===== config.mk =====
export PLATFORM = asap7
export DESIGN_NAME = hazard_unit
export DESIGN_NICKNAME = d
export VERILOG_FILES = /design/src/rtl/hazard_unit_pkg.sv /design/src/rtl/hazard_unit_fwd_cmp.sv /design/src/rtl/hazard_unit.sv
export SDC_FILE = /design/constraint.sdc
export NUM_CORES = 1
export LEC_CHECK = 0
export ABC_AREA = 1
export BUFFER_PORTS_ARGS = -buffer_cell BUFx2_ASAP7_75t_R
export CAP_MARGIN = 20
export CORE_ASPECT_RATIO = 1.75
export CORE_MARGIN = 1.2
export CORE_UTILIZATION = 42
export CORNER = WC
export DETAILED_ROUTE_END_ITERATION = 10
export PLACE_DENSITY_LB_ADDON = 0.12
export SLEW_MARGIN = 20
export SYNTH_ARGS = -nofsm -noshare
export SYNTH_HDL_FRONTEND = slang
export SYNTH_HIERARCHICAL = 1
export SYNTH_MINIMUM_KEEP_SIZE = 0
export SYNTH_SLANG_ARGS = --single-unit
export TNS_END_PERCENT = 100

===== constraint.sdc =====
# times in ps, capacitances in fF
create_clock -name iClk -period 640 [get_ports iClk]
set_input_delay 64 -clock iClk [delete_from_list [all_inputs] [get_ports iClk]]
set_output_delay 64 -clock iClk [all_outputs]
set_load 2 [all_outputs]

===== src/rtl/hazard_unit_pkg.sv =====
// Shared types for the RV32 pipeline hazard controller: the shadow slot that
// tracks the destination of the instruction in EX or MEM, and the controller
// FSM state.
package hazard_unit_pkg;

    // Architectural register address width of RV32 (x0..x31).
    localparam int RV_REG_ADDR_W = 5;

    // Default width of the stall/flush performance counters.
    localparam int HZ_CNT_W = 32;

    // Destination information of one in-flight instruction.
    typedef struct packed {
        logic                     valid;
        logic [RV_REG_ADDR_W-1:0] rd;
        logic                     regwr;
        logic                     isload;
    } hz_slot_t;

    // RUN      : normal flow, all hazard rules evaluated.
    // LU_STALL : the cycle after a load-use bubble; the load now sits in MEM.
    // MEM_WAIT : whole pipe held while data memory is busy.
    typedef enum logic [1:0] {
        RUN      = 2'd0,
        LU_STALL = 2'd1,
        MEM_WAIT = 2'd2
    } hz_state_e;

endpackage


===== src/rtl/hazard_unit_fwd_cmp.sv =====
// hz_fwd_cmp: decides whether one ID source operand reads the register that
// one shadow slot is going to write. Purely combinational.
module hz_fwd_cmp #(
    parameter int ADDR_W = 5
) (
    input  logic              src_used_i,
    input  logic [ADDR_W-1:0] src_addr_i,
    input  logic              slot_valid_i,
    input  logic [ADDR_W-1:0] slot_rd_i,
    input  logic              slot_regwr_i,
    output logic              match_o
);

    logic slot_writes_rd;

    // x0 is hardwired to zero, so a slot targeting it never produces a value
    always_comb begin
        slot_writes_rd = slot_valid_i & slot_regwr_i & (slot_rd_i != '0);
        match_o        = src_used_i & slot_writes_rd & (slot_rd_i == src_addr_i);
    end

endmodule


===== src/rtl/hazard_unit.sv =====
// hazard_unit: hazard controller for the 5-stage RV32 datapath.
// Tracks the destinations of the instructions in EX and MEM, produces the
// registered EX forwarding enables, and controls stall, load-use bubble and
// branch flush. Two saturating counters report stall cycles and flushes.
//
// Hold semantics: oStall=1 freezes IF/ID/EX/MEM and this unit's shadow state
// for that cycle; oHoldFront=1 freezes only PC and IF/ID while EX receives
// a bubble (oBubbleEX). Nothing advances in the cycle oStall is high, and
// a taken branch is only accepted in a cycle where oStall is low.
module hazard_unit
    import hazard_unit_pkg::*;
#(
    parameter int REG_ADDR_W = RV_REG_ADDR_W,
    parameter int CNT_W      = HZ_CNT_W
) (
    input  logic                  iClk,
    input  logic                  nRst,
    input  logic                  iIdValid,
    input  logic [REG_ADDR_W-1:0] iIdRs1,
    input  logic [REG_ADDR_W-1:0] iIdRs2,
    input  logic                  iIdRs1Used,
    input  logic                  iIdRs2Used,
    input  logic [REG_ADDR_W-1:0] iIdRd,
    input  logic                  iIdRegWr,
    input  logic                  iIdIsLoad,
    input  logic                  iBranchTaken,
    input  logic                  iMemBusy,
    output logic                  oStall,
    output logic                  oHoldFront,
    output logic                  oBubbleEX,
    output logic                  oFlush,
    output logic                  oFwExS1_en,
    output logic                  oFwExS2_en,
    output logic                  oFwMeS1_en,
    output logic                  oFwMeS2_en,
    output logic [CNT_W-1:0]      oStallCnt,
    output logic [CNT_W-1:0]      oFlushCnt,
    output logic [1:0]            oDbgState
);

    // ------------------------------------------------------------------
    // State
    // ------------------------------------------------------------------
    hz_state_e  state_q, state_d;
    hz_slot_t   ex_slot_q, ex_slot_d;
    hz_slot_t   me_slot_q, me_slot_d;

    logic       fw_ex_s1_q, fw_ex_s1_d;
    logic       fw_ex_s2_q, fw_ex_s2_d;
    logic       fw_me_s1_q, fw_me_s1_d;
    logic       fw_me_s2_q, fw_me_s2_d;

    logic [CNT_W-1:0] stall_cnt_q, stall_cnt_d;
    logic [CNT_W-1:0] flush_cnt_q, flush_cnt_d;

    // ------------------------------------------------------------------
    // Source/slot comparisons
    // ------------------------------------------------------------------
    logic src1_used;
    logic src2_used;
    logic ex_hit_s1;
    logic ex_hit_s2;
    logic me_hit_s1;
    logic me_hit_s2;
    logic fw_me_s1;
    logic fw_me_s2;
    logic lu_haz;

    // A source only counts when ID holds a real instruction that reads it
    always_comb begin
        src1_used = iIdValid & iIdRs1Used;
        src2_used = iIdValid & iIdRs2Used;
    end

    hz_fwd_cmp #(.ADDR_W(REG_ADDR_W)) u_cmp_ex_s1 (
        .src_used_i   (src1_used),
        .src_addr_i   (iIdRs1),
        .slot_valid_i (ex_slot_q.valid),
        .slot_rd_i    (ex_slot_q.rd),
        .slot_regwr_i (ex_slot_q.regwr),
        .match_o      (ex_hit_s1)
    );

    hz_fwd_cmp #(.ADDR_W(REG_ADDR_W)) u_cmp_ex_s2 (
        .src_used_i   (src2_used),
        .src_addr_i   (iIdRs2),
        .slot_valid_i (ex_slot_q.valid),
        .slot_rd_i    (ex_slot_q.rd),
        .slot_regwr_i (ex_slot_q.regwr),
        .match_o      (ex_hit_s2)
    );

    hz_fwd_cmp #(.ADDR_W(REG_ADDR_W)) u_cmp_me_s1 (
        .src_used_i   (src1_used),
        .src_addr_i   (iIdRs1),
        .slot_valid_i (me_slot_q.valid),
        .slot_rd_i    (me_slot_q.rd),
        .slot_regwr_i (me_slot_q.regwr),
        .match_o      (me_hit_s1)
    );

    hz_fwd_cmp #(.ADDR_W(REG_ADDR_W)) u_cmp_me_s2 (
        .src_used_i   (src2_used),
        .src_addr_i   (iIdRs2),
        .slot_valid_i (me_slot_q.valid),
        .slot_rd_i    (me_slot_q.rd),
        .slot_regwr_i (me_slot_q.regwr),
        .match_o      (me_hit_s2)
    );

    // Youngest producer wins: a MEM match is dropped when EX also matches.
    // A load in EX cannot forward yet, which is the load-use hazard.
    always_comb begin
        fw_me_s1 = me_hit_s1 & ~ex_hit_s1;
        fw_me_s2 = me_hit_s2 & ~ex_hit_s2;
        lu_haz   = ex_slot_q.isload & (ex_hit_s1 | ex_hit_s2);
    end

    // ------------------------------------------------------------------
    // Controller FSM
    // ------------------------------------------------------------------
    logic stall_c;
    logic hold_c;
    logic bubble_c;
    logic flush_c;
    logic run_rules;

    // Next state and hazard controls; MEM_WAIT drops back to the RUN rules
    // in the same cycle the memory becomes ready, and LU_STALL always does
    always_comb begin
        state_d   = state_q;
        stall_c   = 1'b0;
        hold_c    = 1'b0;
        bubble_c  = 1'b0;
        flush_c   = 1'b0;
        run_rules = 1'b0;

        case (state_q)
            MEM_WAIT: begin
                if (iMemBusy) begin
                    stall_c = 1'b1;
                end else begin
                    run_rules = 1'b1;
                end
            end
            default: begin
                run_rules = 1'b1;
            end
        endcase

        if (run_rules) begin
            if (iMemBusy) begin
                stall_c = 1'b1;
                state_d = MEM_WAIT;
            end else if (iBranchTaken) begin
                // The dependent instruction is killed, so no load-use stall
                flush_c  = 1'b1;
                bubble_c = 1'b1;
                state_d  = RUN;
            end else if (lu_haz) begin
                hold_c   = 1'b1;
                bubble_c = 1'b1;
                state_d  = LU_STALL;
            end else begin
                state_d  = RUN;
            end
        end
    end

    // FSM state register
    always_ff @(posedge iClk or negedge nRst) begin
        if (!nRst) begin
            state_q <= RUN;
        end else begin
            state_q <= state_d;
        end
    end

    // ------------------------------------------------------------------
    // Shadow slots and registered forwarding enables
    // ------------------------------------------------------------------
    // Advance the shadow pipe unless the whole pipe is stalled
    always_comb begin
        me_slot_d  = me_slot_q;
        ex_slot_d  = ex_slot_q;
        fw_ex_s1_d = fw_ex_s1_q;
        fw_ex_s2_d = fw_ex_s2_q;
        fw_me_s1_d = fw_me_s1_q;
        fw_me_s2_d = fw_me_s2_q;

        if (!stall_c) begin
            me_slot_d = ex_slot_q;
            ex_slot_d = '0;
            if (!(bubble_c | flush_c) && iIdValid) begin
                ex_slot_d.valid  = 1'b1;
                ex_slot_d.rd     = iIdRd;
                ex_slot_d.regwr  = iIdRegWr;
                ex_slot_d.isload = iIdIsLoad;
            end

            if (bubble_c | flush_c) begin
                fw_ex_s1_d = 1'b0;
                fw_ex_s2_d = 1'b0;
                fw_me_s1_d = 1'b0;
                fw_me_s2_d = 1'b0;
            end else begin
                fw_ex_s1_d = ex_hit_s1;
                fw_ex_s2_d = ex_hit_s2;
                fw_me_s1_d = fw_me_s1;
                fw_me_s2_d = fw_me_s2;
            end
        end
    end

    // Shadow slot and forwarding-enable registers
    always_ff @(posedge iClk or negedge nRst) begin
        if (!nRst) begin
            ex_slot_q  <= '0;
            me_slot_q  <= '0;
            fw_ex_s1_q <= 1'b0;
            fw_ex_s2_q <= 1'b0;
            fw_me_s1_q <= 1'b0;
            fw_me_s2_q <= 1'b0;
        end else begin
            ex_slot_q  <= ex_slot_d;
            me_slot_q  <= me_slot_d;
            fw_ex_s1_q <= fw_ex_s1_d;
            fw_ex_s2_q <= fw_ex_s2_d;
            fw_me_s1_q <= fw_me_s1_d;
            fw_me_s2_q <= fw_me_s2_d;
        end
    end

    // ------------------------------------------------------------------
    // Performance counters (saturating)
    // ------------------------------------------------------------------
    // Count held cycles and accepted flushes, sticking at all-ones
    always_comb begin
        stall_cnt_d = stall_cnt_q;
        flush_cnt_d = flush_cnt_q;
        if ((stall_c | hold_c) && (stall_cnt_q != {CNT_W{1'b1}})) begin
            stall_cnt_d = stall_cnt_q + CNT_W'(1);
        end
        if (flush_c && (flush_cnt_q != {CNT_W{1'b1}})) begin
            flush_cnt_d = flush_cnt_q + CNT_W'(1);
        end
    end

    // Counter registers
    always_ff @(posedge iClk or negedge nRst) begin
        if (!nRst) begin
            stall_cnt_q <= '0;
            flush_cnt_q <= '0;
        end else begin
            stall_cnt_q <= stall_cnt_d;
            flush_cnt_q <= flush_cnt_d;
        end
    end

    // ------------------------------------------------------------------
    // Outputs
    // ------------------------------------------------------------------
    // Combinational controls are forced low while reset is asserted so that
    // every output reads zero immediately, even if iMemBusy is high
    always_comb begin
        oStall     = stall_c  & nRst;
        oHoldFront = hold_c   & nRst;
        oBubbleEX  = bubble_c & nRst;
        oFlush     = flush_c  & nRst;
        oFwExS1_en = fw_ex_s1_q;
        oFwExS2_en = fw_ex_s2_q;
        oFwMeS1_en = fw_me_s1_q;
        oFwMeS2_en = fw_me_s2_q;
        oStallCnt  = stall_cnt_q;
        oFlushCnt  = flush_cnt_q;
        oDbgState  = state_q;
    end

endmodule


===== asap7_excerpts/config.mk =====
# Some lines of asap7/config.mk
# A value set with ?= is a default, which the design's own settings replace.
export DONT_USE_CELLS          = *x1p*_ASAP7* *xp*_ASAP7*
export DONT_USE_CELLS          += SDF* ICG*
export IO_PLACER_H             ?= M4
export IO_PLACER_V             ?= M5
export MIN_ROUTING_LAYER       ?= M2
export MIN_CLK_ROUTING_LAYER   ?= M4
export MAX_ROUTING_LAYER       ?= M7

===== asap7_excerpts/tech.lef =====
# Some lines of asap7/lef/asap7_tech_1x_201209.lef
LAYER M1
  TYPE ROUTING ;
  DIRECTION VERTICAL ;
  PITCH 0.036 ;
  WIDTH 0.018 ;
END M1
LAYER M2
  TYPE ROUTING ;
  DIRECTION HORIZONTAL ;
  WIDTH 0.018 ;
  PITCH 0.045 0.036 ;
END M2
LAYER M3
  TYPE ROUTING ;
  DIRECTION VERTICAL ;
  PITCH 0.036 ;
  WIDTH 0.018 ;
END M3
LAYER M4
  TYPE ROUTING ;
  DIRECTION HORIZONTAL ;
  PITCH 0.048 ;
  WIDTH 0.024 ;
END M4
LAYER M5
  TYPE ROUTING ;
  DIRECTION VERTICAL ;
  PITCH 0.048 ;
  WIDTH 0.024 ;
END M5
LAYER M6
  TYPE ROUTING ;
  DIRECTION HORIZONTAL ;
  PITCH 0.064 ;
  WIDTH 0.032 ;
END M6
LAYER M7
  TYPE ROUTING ;
  DIRECTION VERTICAL ;
  PITCH 0.064 ;
  WIDTH 0.032 ;
  TYPE ROUTING ;
  DIRECTION VERTICAL ;
END M7
# Some lines of asap7/lef/asap7sc7p5t_28_R_1x_220121a.lef
SITE asap7sc7p5t
  CLASS CORE ;
  SIZE 0.054 BY 0.270 ;
END asap7sc7p5t

===== asap7_excerpts/setRC.tcl =====
# Some lines of asap7/setRC.tcl
# kohm/um and fF/um, for estimates until the routed wires are extracted.
set_layer_rc -layer M2 -resistance 4.62311E-02 -capacitance 1.84542E-01
set_layer_rc -layer M3 -resistance 3.63251E-02 -capacitance 1.53955E-01
set_layer_rc -layer M4 -resistance 2.03083E-02 -capacitance 1.89434E-01
set_layer_rc -layer M5 -resistance 1.93005E-02 -capacitance 1.71593E-01
set_layer_rc -layer M6 -resistance 1.18619E-02 -capacitance 1.76146E-01
set_layer_rc -layer M7 -resistance 1.25311E-02 -capacitance 1.47030E-01
set_wire_rc -signal -resistance 3.23151E-02 -capacitance 1.73323E-01
set_wire_rc -clock -resistance 5.13971E-02 -capacitance 1.44549E-01

===== asap7_excerpts/cells.lib =====
/* An excerpt, not the whole library; the values are those that the flow read. It holds, for a
   selection of cell families, the type with the most instances after synthesis of run 1. It also
   covers part of the worst setup path after layout of run 1. Delay tables are given for some arcs
   of that path, cut to the rows and columns near its slews and loads. Further tables are examples,
   with their first few index points only. Units and nominal conditions, the same in each file, are
   given once. Everything else is left out. */
/* asap7/lib/NLDM/asap7sc7p5t_INVBUF_RVT_SS_nldm_220122.lib.gz */
library (asap7sc7p5t_INVBUF_RVT_SS_nldm_211120) {
  delay_model : table_lookup;
  capacitive_load_unit (1,ff);
  leakage_power_unit : "1pW";
  time_unit : "1ps";
  voltage_unit : "1V";
  input_threshold_pct_fall : 50;
  input_threshold_pct_rise : 50;
  nom_temperature : 100;
  nom_voltage : 0.63;
  output_threshold_pct_fall : 50;
  output_threshold_pct_rise : 50;
  slew_lower_threshold_pct_fall : 10;
  slew_lower_threshold_pct_rise : 10;
  slew_upper_threshold_pct_fall : 90;
  slew_upper_threshold_pct_rise : 90;
  operating_conditions (PVT_0P63V_100C) {
    process : 1;
    temperature : 100;
    voltage : 0.63;
  }
  lu_table_template (delay_template_7x7_x1) {
    variable_1 : input_net_transition;
    variable_2 : total_output_net_capacitance;
  }
  cell (INVx1_ASAP7_75t_R) {
    area : 0.04374;
    leakage_power () {
      value : 707.158;
    }
    pin (Y) {
      direction : output;
      function : "!A";
      max_capacitance : 46.08;
      timing () {
        related_pin : "A";
        timing_sense : negative_unate;
        timing_type : combinational;
        cell_rise (delay_template_7x7_x1) {
          index_1 ("40, 80, 160");
          index_2 ("2.88, 5.76");
          values ( \
            "36.9058, 55.3468", \
            "49.924, 70.5385", \
            "67.3146, 96.2208" \
          );
        }
      }
    }
    pin (A) {
      direction : input;
      capacitance : 0.578766;
    }
  }
}
/* asap7/lib/NLDM/asap7sc7p5t_OA_RVT_SS_nldm_211120.lib.gz */
library (asap7sc7p5t_OA_RVT_SS_nldm_211120) {
  lu_table_template (delay_template_7x7_x1) {
    variable_1 : input_net_transition;
    variable_2 : total_output_net_capacitance;
  }
  cell (OAI21x1_ASAP7_75t_R) {
    area : 0.11664;
    pin (Y) {
      direction : output;
      function : "(!A1 * !A2) + (!B)";
      max_capacitance : 46.08;
      timing () {
        related_pin : "A1";
        timing_sense : negative_unate;
        timing_type : combinational;
        cell_rise (delay_template_7x7_x1) {
          index_1 ("20, 40, 80");
          index_2 ("1.44, 2.88");
          values ( \
            "24.2141, 33.5061", \
            "30.4295, 39.6214", \
            "39.0261, 51.4414" \
          );
        }
      }
    }
    pin (A1) {
      direction : input;
      capacitance : 1.02824;
    }
    pin (A2) {
      direction : input;
      capacitance : 0.874367;
    }
    pin (B) {
      direction : input;
      capacitance : 1.16756;
    }
  }
}
/* asap7/lib/NLDM/asap7sc7p5t_SEQ_RVT_SS_nldm_220123.lib */
library (asap7sc7p5t_SEQ_RVT_SS_nldm_220123) {
  lu_table_template (delay_template_7x7) {
    variable_1 : input_net_transition;
    variable_2 : total_output_net_capacitance;
  }
  power_lut_template (passive_power_template_7x1) {
    variable_1 : input_transition_time;
  }
  cell (DFFASRHQNx1_ASAP7_75t_R) {
    area : 0.37908;
    leakage_power () {
      value : 4004.39;
    }
    pin (QN) {
      direction : output;
      function : "IQN";
      max_capacitance : 46.08;
      timing () {
        related_pin : "CLK";
        timing_sense : non_unate;
        timing_type : rising_edge;
        cell_fall (delay_template_7x7) {
          index_1 ("20, 40, 80");
          index_2 ("0.72, 1.44, 2.88, 5.76");
          values ( \
            "85.879, 95.2297, 109.433, 129.978", \
            "92.7843, 102.134, 116.347, 136.878", \
            "103.8, 113.186, 127.4, 147.952" \
          );
        }
      }
    }
    pin (CLK) {
      direction : input;
      capacitance : 0.433982;
      internal_power () {
        when : "(!D * !RESETN * !SETN * !QN)";
        rise_power (passive_power_template_7x1) {
          index_1 ("5, 10");
          values ( \
            "0.212268, 0.210696" \
          );
        }
      }
    }
    pin (D) {
      direction : input;
      capacitance : 0.527811;
    }
    pin (RESETN) {
      direction : input;
      capacitance : 0.704025;
    }
    pin (SETN) {
      direction : input;
      capacitance : 1.02641;
    }
    ff (IQN,IQNN) {
      clear : "!SETN";
      clocked_on : "CLK";
      next_state : "!D";
      preset : "!RESETN";
    }
  }
}
/* asap7/lib/NLDM/asap7sc7p5t_SIMPLE_RVT_SS_nldm_211120.lib.gz */
library (asap7sc7p5t_SIMPLE_RVT_SS_nldm_211120) {
  lu_table_template (delay_template_7x7_x1) {
    variable_1 : input_net_transition;
    variable_2 : total_output_net_capacitance;
  }
  cell (AND2x4_ASAP7_75t_R) {
    area : 0.1458;
    pin (Y) {
      direction : output;
      function : "(A * B)";
      max_capacitance : 184.32;
      timing () {
        related_pin : "A";
        timing_sense : positive_unate;
        timing_type : combinational;
        cell_rise (delay_template_7x7_x1) {
          index_1 ("80, 160");
          index_2 ("2.88, 5.76");
          values ( \
            "43.5079, 49.3034", \
            "53.7755, 59.8472" \
          );
        }
      }
    }
    pin (A) {
      direction : input;
      capacitance : 0.952813;
    }
    pin (B) {
      direction : input;
      capacitance : 0.914873;
    }
  }
  cell (NAND2x1_ASAP7_75t_R) {
    area : 0.08748;
    leakage_power () {
      value : 1019.9;
    }
    pin (Y) {
      direction : output;
      function : "(!A) + (!B)";
      max_capacitance : 46.08;
      timing () {
        related_pin : "A";
        timing_sense : negative_unate;
        timing_type : combinational;
        cell_rise (delay_template_7x7_x1) {
          index_1 ("5, 10, 20");
          index_2 ("0.72, 1.44, 2.88");
          values ( \
            "15.0962, 19.883, 29.2549", \
            "16.7544, 21.5823, 30.9931", \
            "20.3222, 25.1208, 34.5319" \
          );
        }
      }
    }
    pin (A) {
      direction : input;
      capacitance : 0.924899;
    }
    pin (B) {
      direction : input;
      capacitance : 0.924444;
    }
  }
  cell (NOR2x1_ASAP7_75t_R) {
    area : 0.08748;
    leakage_power () {
      value : 1352.53;
    }
    pin (Y) {
      direction : output;
      function : "(!A * !B)";
      max_capacitance : 46.08;
      timing () {
        related_pin : "A";
        timing_sense : negative_unate;
        timing_type : combinational;
        cell_fall (delay_template_7x7_x1) {
          index_1 ("10, 20");
          index_2 ("0.72, 1.44");
          values ( \
            "13.7228, 17.4208", \
            "17.4058, 21.118" \
          );
        }
      }
    }
    pin (A) {
      direction : input;
      capacitance : 0.940205;
    }
    pin (B) {
      direction : input;
      capacitance : 0.955654;
    }
  }
  cell (OR2x2_ASAP7_75t_R) {
    area : 0.08748;
    pin (Y) {
      direction : output;
      function : "(A) + (B)";
      max_capacitance : 92.16;
      timing () {
        related_pin : "B";
        timing_sense : positive_unate;
        timing_type : combinational;
        cell_rise (delay_template_7x7_x1) {
          index_1 ("20, 40, 80");
          index_2 ("1.44, 2.88");
          values ( \
            "30.8943, 36.2329", \
            "37.8395, 43.1584", \
            "48.3695, 53.9155" \
          );
        }
      }
    }
    pin (A) {
      direction : input;
      capacitance : 0.473034;
    }
    pin (B) {
      direction : input;
      capacitance : 0.486821;
    }
  }
  cell (XOR2x2_ASAP7_75t_R) {
    area : 0.16038;
    leakage_power () {
      value : 3291.53;
    }
    pin (Y) {
      direction : output;
      function : "(A * !B) + (!A * B)";
      max_capacitance : 92.16;
    }
    pin (A) {
      direction : input;
      capacitance : 0.847255;
    }
    pin (B) {
      direction : input;
      capacitance : 0.901156;
    }
  }
}

Cells and area after synthesis of run 1, for the excerpt's cell types
Instances and area: NOR2x1 (count 147, area 12.860 um2); NAND2x1 (count 138, area 12.072 um2); INVx1 (count 104, area 4.549 um2); DFFASRHQNx1 (count 85, area 32.222 um2); XOR2x2 (count 40, area 6.415 um2); OAI21x1 (count 30, area 3.499 um2); AND2x4 (count 6, area 0.875 um2); OR2x2 (count 1, area 0.087 um2); types not in the excerpt (22) (count 211, area 25.340 um2); total (count 762, area 97.919 um2).

Worst setup path after layout of run 1, arc by arc
With extracted wires. A load is pins plus wire; the timer also models wire resistance, so a delay can differ from the table's value at that load.

Path kind: reg2out. Clock arrival at the launching flip-flop: 100.3 ps.

Arc by arc: DFFASRHQNx1 (timing arc CLK -> QN, transitions rise -> fall, input wire delay 0.0 ps, input transition 40.4 ps, fanout 2, load 1.58 fF, arc delay 103.6 ps, arrival at the output 203.8 ps); INVx1 (timing arc A -> Y, transitions fall -> rise, input wire delay 0.1 ps, input transition 46.2 ps, fanout 5, load 5.12 fF, arc delay 53.2 ps, arrival at the output 257.0 ps); AND2x4 (timing arc A -> Y, transitions rise -> rise, input wire delay 0.7 ps, input transition 83.1 ps, fanout 1, load 0.95 fF, arc delay 40.0 ps, arrival at the output 297.7 ps); NOR2x1 (timing arc A -> Y, transitions rise -> fall, input wire delay 0.1 ps, input transition 13.4 ps, fanout 1, load 0.93 fF, arc delay 16.0 ps, arrival at the output 313.8 ps); NAND2x1 (timing arc A -> Y, transitions fall -> rise, input wire delay 0.1 ps, input transition 18.1 ps, fanout 1, load 1.29 fF, arc delay 23.4 ps, arrival at the output 337.3 ps); NOR3x1 (timing arc A -> Y, transitions rise -> fall, input wire delay 0.1 ps, input transition 29.1 ps, fanout 3, load 2.61 fF, arc delay 30.1 ps, arrival at the output 367.5 ps); OAI21x1 (timing arc A1 -> Y, transitions fall -> rise, input wire delay 0.2 ps, input transition 41.8 ps, fanout 3, load 2.39 fF, arc delay 36.9 ps, arrival at the output 404.6 ps); OR2x2 (timing arc B -> Y, transitions rise -> rise, input wire delay 0.4 ps, input transition 49.9 ps, fanout 2, load 2.07 fF, arc delay 42.7 ps, arrival at the output 447.7 ps); NOR2x1 (timing arc B -> Y, transitions rise -> fall, input wire delay 0.1 ps, input transition 26.7 ps, fanout 2, load 1.85 fF, arc delay 23.5 ps, arrival at the output 471.4 ps); AND2x2 (timing arc B -> Y, transitions fall -> fall, input wire delay 0.2 ps, input transition 33.4 ps, fanout 1, load 0.56 fF, arc delay 35.7 ps, arrival at the output 507.3 ps); BUFx2 (timing arc A -> Y, transitions fall -> fall, input wire delay 0.0 ps, input transition 15.5 ps, fanout 1, load 2.24 fF, arc delay 33.8 ps, arrival at the output 541.1 ps).

Data arrival time: 541.4 ps. Required time: 576.0 ps. Path slack: 34.6 ps.

==> flow_summary.json, run 1 <==
{
  "setup_viol": 0,
  "final_common_cell": "NOR2x1",
  "ys_ff_latch": 85,
  "cp-end-kind": "output port",
  "firstDrtPassIters": 3,
  "viasPerCell": 5.91,
  "gp_congestion": 0.533,
  "slew_headroom_pct": 47.6,
  "arrival_ps": 541,
  "ys_types": 30,
  "diodes": 0,
  "cts_buffers": 9,
  "yosys_warnings": 36,
  "clk_latency_ps": 103,
  "wl_per_cell_um": 2.00,
  "critPathMaxFanout": 5,
  "ys_seq_area_share_pct": 32.9,
  "power_density_nw_per_um2": 2960,
  "required_ps": 576,
  "status": "complete, no violations",
  "grt-ovfl-total": 0,
  "dpl.hpwl_mm": 1.83,
  "die_h_um": 22.6,
  "critical_path_class": "reg2out",
  "tightest_slew_ps": 168,
  "maxCapViolations": 0,
  "via_count": 6491,
  "min_period_over_period_pct": 94.6,
  "internal_power_mw": 0.194,
  "cts_num_sinks": 85,
  "cts_root_buf": "BUFx4",
  "clockPowerShare_pct": 24.4,
  "synthCells": 762,
  "cts_tree": "built",
  "synth_area_um2": 97.9,
  "power.total_mw": 0.337,
  "drcViolationCount": 0,
  "vdd_drop_max_mv": 1.22,
  "ios": 98,
  "crit_top_cell": "NOR2x1",
  "startpoint_type": "register",
  "layout.nets": 970,
  "cts_setup_buffers": 0,
  "p_leak_nw": 1130,
  "hold_viol_final": 0,
  "grt_max_degree": 51,
  "fin_crit_ps": 605,
  "rows": 74,
  "slew_violations": 0,
  "hold_path.class": "in2async",
  "skew_ps": 7.82,
  "fin_setup_tns_ps": 0,
  "layout-drive-gt1-share_pct": 25.7,
  "crit_path_cell_trace": "INVx1 > AND2x4 > NOR2x1 > NAND2x1 > NOR3x1 > OAI21x1 > OR2x2 > NOR2x1 > AND2x2 > BUFx2",
  "p_switching_mw": 0.141,
  "avgSynthCellArea_um2": 0.129,
  "grt_pass1_vias": 6290,
  "fmax_mhz": 1650,
  "core-area_um2": 229,
  "pwr-share-comb_pct": 36.9,
  "crit_slowest_cell": "DFFASRHQNx1",
  "reg2reg_slack_ps": 70,
  "start_util_pct": 42.8,
  "mostFrequentLayoutCells": "147 x NOR2x1, 138 x NAND2x1, 108 x BUFx2",
  "pwr-share-seq_pct": 38.7,
  "clk_path_buf_depth": 2,
  "grt_pass1_wl_mm": 3.38,
  "syn_to_final_growth_pct": 16.2,
  "cts_max_level": 3,
  "track_usage_pct": 8.83,
  "totalWireLength_mm": 2.20,
  "die_w_um": 13.9,
  "critPathMaxStageDelay_ps": 104,
  "portBuffers": 97,
  "cts.clk_slew.worst_paths_ps": 40,
  "sw_frac_of_total_pct": 41.9,
  "antenna_left": 0,
  "rsz0062_at_grt": "no",
  "drt_iter0_markers": 53,
  "die_area_um2": 315
}
==> through the flow <==
stage / setup WS [ps] / instances / hold slack (ps) / cell area [um^2] / util (%)
4_1_cts: 1.24 / 1099 / 4.71 / 114 / 49.7
6_report: 34.6 / 1099 / 7.14 / 114 / 49.7
2_1_floorplan: 97.4 / 846 / 35.8 / 102 / -
5_1_grt: 0.312 / 1099 / 1.90 / 114 / 49.7
3_3_place_gp: 57.9 / 1074 / 92.6 / 111 / 48.6
3_5_place_dp: 42.1 / 1074 / 91.4 / 111 / 48.6
==> routing by layer <==
layer / vias to the layer above / wire length [um] / track usage [%]
M7: - / 0 / 0
M6: 0 / 0 / 0
M5: 0 / 51 / 2.10
M4: 51 / 113 / 2.77
M3: 219 / 1310 / 21.6
M2: 3643 / 729 / 15.7
M1: 2578 / - / -
==> area by class of cell <==
cell class / instances / area [um^2]
multi-input combinational: 540 / 58.3
clock inverter: 4 / 0.350
sequential: 85 / 32.2
timing repair buffer: 111 / 8.24
tap: 148 / 4.32
clock buffer: 12 / 1.47
tie: 85 / 3.72
fill: 1322 / 115
inverter: 114 / 5.19
==> synth_stat cells <==
| library cell | count | area, um^2 |
|---|---|---|
| AOI21x1 | 33 | 3.85 |
| AO22x1 | 3 | 0.394 |
| BUFx4f | 1 | 0.117 |
| DFFASRHQNx1 | 85 | 32.2 |
| AND2x2 | 27 | 2.36 |
| XNOR2x2 | 4 | 0.642 |
| BUFx6f | 3 | 0.437 |
| OR2x2 | 1 | 0.0875 |
| XOR2x1 | 8 | 1.40 |
| NOR2x1 | 147 | 12.9 |
| NOR3x1 | 18 | 2.89 |
| OAI21x1 | 30 | 3.50 |
| INVx1 | 104 | 4.55 |
| INVx2 | 10 | 0.583 |
| XOR2x2 | 40 | 6.42 |
| NAND3x1 | 19 | 3.05 |
| AND4x1 | 2 | 0.204 |
| BUFx12f | 2 | 0.525 |
| TIEHIx1 | 1 | 0.0437 |
| AND2x4 | 6 | 0.875 |
| OR3x1 | 3 | 0.262 |
| AO32x1 | 9 | 1.05 |
| AND3x1 | 15 | 1.31 |
| XNOR2x1 | 4 | 0.700 |
| AO21x1 | 8 | 0.700 |
| NOR2x2 | 11 | 1.60 |
| NAND2x2 | 14 | 2.04 |
| NAND2x1 | 138 | 12.1 |
| BUFx3 | 1 | 0.0875 |
| BUFx2 | 15 | 1.09 |
==> cells by family after synthesis <==
family,synth area share (%)
buf+inv,7.55
simple gates,40.5
xor+xnor,9.35
compound gates,9.69
flops,32.9
other cells,0.0447
==> repair_timing <==
action | CTS | global route
setup endpoints to repair | 0 | 1
endpoints found under the hold margin | 43 | 0
hold buffers | 9 | 0
resized for setup | 0 | 4
==> worst paths after layout <==
| check | start | end | cells after the start |
|---|---|---|---|
| setup / recovery | ex_slot_q[6]$_DFFE_PN0N_ | oHoldFront | 10 |
| hold / removal | nRst | oStallCnt[6]$_DFFE_PN0P_ | 2 |
| setup reg to reg | ex_slot_q[3]$_DFFE_PN0N_ | oStallCnt[25]$_DFFE_PN0P_ | 11 |
| hold reg to reg | oStallCnt[31]$_DFFE_PN0P_ | oStallCnt[31]$_DFFE_PN0P_ | 1 |
| max in group asynchronous | nRst | oFlushCnt[17]$_DFFE_PN0P_ | 3 |
| min in group iClk | iIdValid | ex_slot_q[1]$_DFFE_PN0N_ | 2 |
==> worst max-delay path: cells and delay by family, from the launching register on <==
family | cells | cell delay [ps]
compound gates | 1 | 37
buf+inv | 2 | 87
simple gates | 7 | 211
flops | 1 | 104
==> power groups by stage <==
stage          clock network [mW]  logic, mW  registers (mW)
4_1_cts                    0.0846      0.126           0.131
3_5_place_dp                    0      0.125           0.133
5_1_grt                    0.0884      0.131           0.132
2_1_floorplan                   0     0.0985           0.129
3_3_place_gp                    0      0.124           0.133
6_report                   0.0822      0.124           0.130
==> flip-flops by register name (all words and copies together), names as in the netlist <==
| name | cells |
|---|---|
| oFlushCnt | 32 |
| oStallCnt | 32 |
| ex_slot_q | 8 |
| me_slot_q | 7 |
| oDbgState | 2 |
| oFwExS1_en | 1 |
| oFwExS2_en | 1 |
| oFwMeS1_en | 1 |
| oFwMeS2_en | 1 |
(Power assumes the default switching activity.)
==> run 2, diff against run 1 <==
--- a/config.mk
+++ b/config.mk
@@ -14,6 +14,7 @@
 export CORNER = WC
 export DETAILED_ROUTE_END_ITERATION = 10
 export PLACE_DENSITY_LB_ADDON = 0.12
+export RECOVER_POWER = 50
 export SLEW_MARGIN = 20
 export SYNTH_ARGS = -nofsm -noshare
 export SYNTH_HDL_FRONTEND = slang
==> flow_summary.json, run 2 (synthesis gave the netlist of run 1 again) <==
{
  "totalWireLength_mm": 2.20,
  "required_ps": 576,
  "slew_headroom_pct": -9.97,
  "cts_tree": "built",
  "arrival_ps": 541,
  "syn_to_final_growth_pct": 16.1,
  "vdd_drop_max_mv": 1.22,
  "tightest_slew_ps": 352,
  "portBuffers": 97,
  "rsz0062_at_grt": "no",
  "reg2reg_slack_ps": 70,
  "violations": "max-slew violations",
  "die_area_um2": 315,
  "n_fill_cell": 1324,
  "grt_max_degree": 51,
  "fin_setup_tns_ps": 0,
  "route.m3.wl_mm": 1.31,
  "grt_pass1_vias": 6290,
  "rr_endpoint": "oStallCnt[25]$_DFFE_PN0P_",
  "wl_m2_um": 729,
  "cts.clk_slew.worst_paths_ps": 40,
  "worstSetupStartpoint": "ex_slot_q[6]$_DFFE_PN0N_",
  "crit_top_cell": "NOR2x1",
  "p_leak_nw": 1130,
  "hold_slack_ps": 7.11,
  "min_period_over_period_pct": 94.6,
  "cpLargestDelayFamily": "simple AND/OR/NAND/NOR gates",
  "grt_pass1_wl_mm": 3.38,
  "antenna_left": 0,
  "slew_violations": 51,
  "hold_viol_final": 0,
  "start_util_pct": 42.8,
  "die_w_um": 13.9,
  "clk_latency_ps": 103,
  "ios": 98,
  "wl_m4_um": 113,
  "diodes": 0,
  "rr_startpoint": "ex_slot_q[3]$_DFFE_PN0N_",
  "cts_num_sinks": 85,
  "ff2ff_path_depth": 11,
  "mostFrequentLayoutCells": "147 x NOR2x1, 138 x NAND2x1, 109 x BUFx2",
  "routed.top_layer": "M5",
  "core-area_um2": 229,
  "hold_path.class": "in2async",
  "maxCapViolations": 0,
  "crit_slowest_cell": "DFFASRHQNx1",
  "setup_viol": 0,
  "die_h_um": 22.6,
  "wl_per_cell_um": 2.00,
  "cts_setup_buffers": 0,
  "via_count": 6491,
  "drt_iter0_markers": 53,
  "firstDrtPassIters": 3,
  "cts_buffers": 9,
  "power_density_nw_per_um2": 2960,
  "skew_ps": 7.82,
  "gp_congestion": 0.533,
  "cp.buffers_inverters": 2,
  "power.total_mw": 0.337,
  "final_common_cell": "NOR2x1",
  "status": "finished with violations",
  "cts_root_buf": "BUFx4",
  "layout-drive-gt1-share_pct": 25.7,
  "dpl.hpwl_mm": 1.83,
  "final_core_util_pct": 49.7,
  "path_depth": 10,
  "drcViolationCount": 0,
  "fmax_mhz": 1650,
  "grt-ovfl-total": 0,
  "clk_path_buf_depth": 2,
  "layout.nets": 970,
  "cts_max_level": 3,
  "track_usage_pct": 8.83,
  "startpoint_type": "register",
  "fin_crit_ps": 605,
  "crit_path_cell_trace": "INVx1 > AND2x4 > NOR2x1 > NAND2x1 > NOR3x1 > OAI21x1 > OR2x2 > NOR2x1 > AND2x2 > BUFx2",
  "cp-end-kind": "output port",
  "critical_path_class": "reg2out",
  "critPathMaxStageDelay_ps": 104,
  "viasPerCell": 5.91,
  "rows": 74,
  "critPathMaxFanout": 5
}
run 2: repair_timing:
action,4_1_cts,5_1_grt
resized for setup,0,4
hold buffers,9,0
endpoints found under the hold margin,43,0
setup endpoints to repair,0,1
run 2: worst max path at each step:
stage | endpoint | slack, ps
4_1_cts | oHoldFront | 1
5_1_grt | oHoldFront | 0.3
3_3_place_gp | oStallCnt[26]$_DFFE_PN0P_ | 58
3_5_place_dp | oStallCnt[25]$_DFFE_PN0P_ | 42
6_report | oHoldFront | 35
2_1_floorplan | oStallCnt[25]$_DFFE_PN0P_ | 97
run 2: area by class of cell:
cell class                 instances  area [um^2]  share of cell area [%]
tie                               85         3.72                    3.27
clock buffer                      12         1.47                    1.29
clock inverter                     4        0.350                   0.308
inverter                         114         5.19                    4.56
multi-input combinational        540         58.3                    51.2
sequential                        85         32.2                    28.3
tap                              148         4.32                    3.79
timing repair buffer             111         8.19                    7.21
run 2: metal layers:
metal	global-route usage, %	up-vias
M1	-	2578
M2	15.7	3643
M3	21.6	219
M4	2.77	51
M5	2.10	0
M6	0	0
M7	0	-
run 2: where the power goes:
group | internal, mW | switching [mW]
Combinational | 0.0515 | 0.0716
Clock | 0.0357 | 0.0465
Sequential | 0.107 | 0.0231
Total | 0.194 | 0.141
run 2: stage by stage:
step | instances | worst slack [ps] | area, um^2
after CTS | 1099 | 1.24 | 114
final | 1099 | 34.6 | 114
after global routing | 1099 | 0.316 | 114
after global placement | 1074 | 57.9 | 111
after detailed placement | 1074 | 42.1 | 111
after floorplan | 846 | 97.4 | 102
==> run 3, diff against run 2 <==
--- a/config.mk
+++ b/config.mk
@@ -12,9 +12,11 @@
 export CORE_MARGIN = 1.2
 export CORE_UTILIZATION = 42
 export CORNER = WC
+export CTS_BUF_LIST = BUFx16f_ASAP7_75t_R
 export DETAILED_ROUTE_END_ITERATION = 10
 export PLACE_DENSITY_LB_ADDON = 0.12
 export RECOVER_POWER = 50
+export SKIP_CTS_REPAIR_TIMING = 1
 export SLEW_MARGIN = 20
 export SYNTH_ARGS = -nofsm -noshare
 export SYNTH_HDL_FRONTEND = slang
==> flow_summary.json, run 3 (synthesis gave the netlist of run 1 again) <==
{
  "layout.nets": 961,
  "syn_to_final_growth_pct": 17.0,
  "die_h_um": 22.6,
  "cts_max_level": 3,
  "crit_top_cell": "OAI21x1",
  "start_util_pct": 42.8,
  "violations": "max-slew violations",
  "cts_num_sinks": 85,
  "min_to": "ex_slot_q[0]$_DFFE_PN0N_",
  "power.total_mw": 0.388,
  "final_common_cell": "NOR2x1",
  "dpl.hpwl_mm": 1.83,
  "n_fill_cell": 1329,
  "startpoint_type": "register",
  "fin_setup_tns_ps": 0,
  "grt_max_degree": 51,
  "dp_cells": 1074,
  "placed_cell_area_um2": 111,
  "core-area_um2": 229,
  "viasPerCell": 5.96,
  "totalWireLength_mm": 2.20,
  "critPathMaxStageDelay_ps": 96,
  "ff2ff_path_depth": 11,
  "fmax_mhz": 1680,
  "fin_crit_ps": 597,
  "layout-drive-gt1-share_pct": 24.5,
  "drt_iter0_markers": 58,
  "antenna_left": 0,
  "grt_pass1_wl_mm": 3.37,
  "cts.clk_slew.worst_paths_ps": 17,
  "firstDrtPassIters": 3,
  "die_w_um": 13.9,
  "via_count": 6498,
  "layout_setup_ws_ps": 43.2,
  "portBuffers": 97,
  "rr_endpoint": "oStallCnt[25]$_DFFE_PN0P_",
  "gp_congestion": 0.533,
  "crit_path_cell_trace": "INVx1 > NOR2x1 > NAND2x1 > AOI21x1 > NOR3x1 > OAI21x1 > OAI21x1 > INVx1 > AOI21x1 > OAI21x1 > NAND2x1",
  "wl_per_cell_um": 2.02,
  "hp-start": "iIdIsLoad",
  "hold_slack_ps": 34.2,
  "slew_violations": 51,
  "drcViolationCount": 0,
  "hold_viol_final": 0,
  "mostFrequentLayoutCells": "147 x NOR2x1, 138 x NAND2x1, 104 x INVx1",
  "final_core_util_pct": 50.1,
  "multiInputGateArea_um2": 58.3,
  "skew_ps": 7.04,
  "tightest_slew_ps": 361,
  "clk_latency_ps": 70,
  "grt_pass1_vias": 6259,
  "cts_tree": "built",
  "ios": 98,
  "crit_slowest_cell": "DFFASRHQNx1",
  "p_leak_nw": 1160,
  "required_ps": 674,
  "rsz0062_at_grt": "no",
  "hold_path.class": "in2reg",
  "rr_startpoint": "ex_slot_q[4]$_DFFE_PN0N_",
  "worstSetupStartpoint": "ex_slot_q[4]$_DFFE_PN0N_",
  "diodes": 0,
  "arrival_ps": 631,
  "setup_viol": 0,
  "min_period_over_period_pct": 93.2,
  "design_area_um2": 115,
  "critPathMaxFanout": 8,
  "critical_path_class": "reg2reg",
  "clk_path_buf_depth": 2,
  "cts_buffers": 9,
  "maxCapViolations": 0,
  "vdd_drop_max_mv": 1.51,
  "rows": 74,
  "die_area_um2": 315,
  "finalNonFillerCells": 1090,
  "whs_path_depth": 2,
  "cp-end-kind": "register",
  "pre_cts_ws_ps": 42.1,
  "cts_root_buf": "BUFx16f",
  "slew_headroom_pct": -12.9,
  "reg2reg_slack_ps": 43,
  "status": "finished with violations",
  "regArea_um2": 32.2,
  "power_density_nw_per_um2": 3390,
  "grt-ovfl-total": 0,
  "track_usage_pct": 8.83
}
==> run 3: area by class of cell <==
cell class                      instances  share of cell area (%)
Sequential cell                        85                    28.1
Multi-Input combinational cell        540                    50.9
Inverter                              114                    4.48
Timing Repair Buffer                  102                    6.55
Clock buffer                            9                    2.52
Clock inverter                          7                   0.458
Tap cell                              148                    3.77
Tie cell                               85                    3.25
==> run 3: routing by layer <==
layer  routed length, um  up-vias  track usage (%)
M2                   720     3661             15.7
M7                     0        -                0
M1                     -     2560                -
M5                    54        0             2.26
M3                  1310      221             21.7
M6                     0        0                0
M4                   109       56             2.49
==> run 3: report_power, final <==
part | total (mW) | switching [mW] | internal (mW) | leakage (nW)
combinational | 0.123 | 0.0712 | 0.0510 | 911
sequential | 0.132 | 0.0231 | 0.108 | 175
clock | 0.134 | 0.0546 | 0.0788 | 71.4
==> run 3: worst max path at each step <==
stage / to / slack [ps]
2_1_floorplan: oStallCnt[25]$_DFFE_PN0P_ / 97
3_3_place_gp: oStallCnt[26]$_DFFE_PN0P_ / 58
3_5_place_dp: oStallCnt[25]$_DFFE_PN0P_ / 42
4_1_cts: oStallCnt[25]$_DFFE_PN0P_ / 39
5_1_grt: oStallCnt[26]$_DFFE_PN0P_ / 9
6_report: oStallCnt[25]$_DFFE_PN0P_ / 43
==> run 3: critical path: cells and delay by family (launching register included) <==
| family | cells | cell delay [ps] |
|---|---|---|
| buffers and inverters | 2 | 125 |
| AND/OR/NAND/NOR | 4 | 115 |
| AO/OA/AOI/OAI | 5 | 224 |
| flip-flops | 1 | 96 |
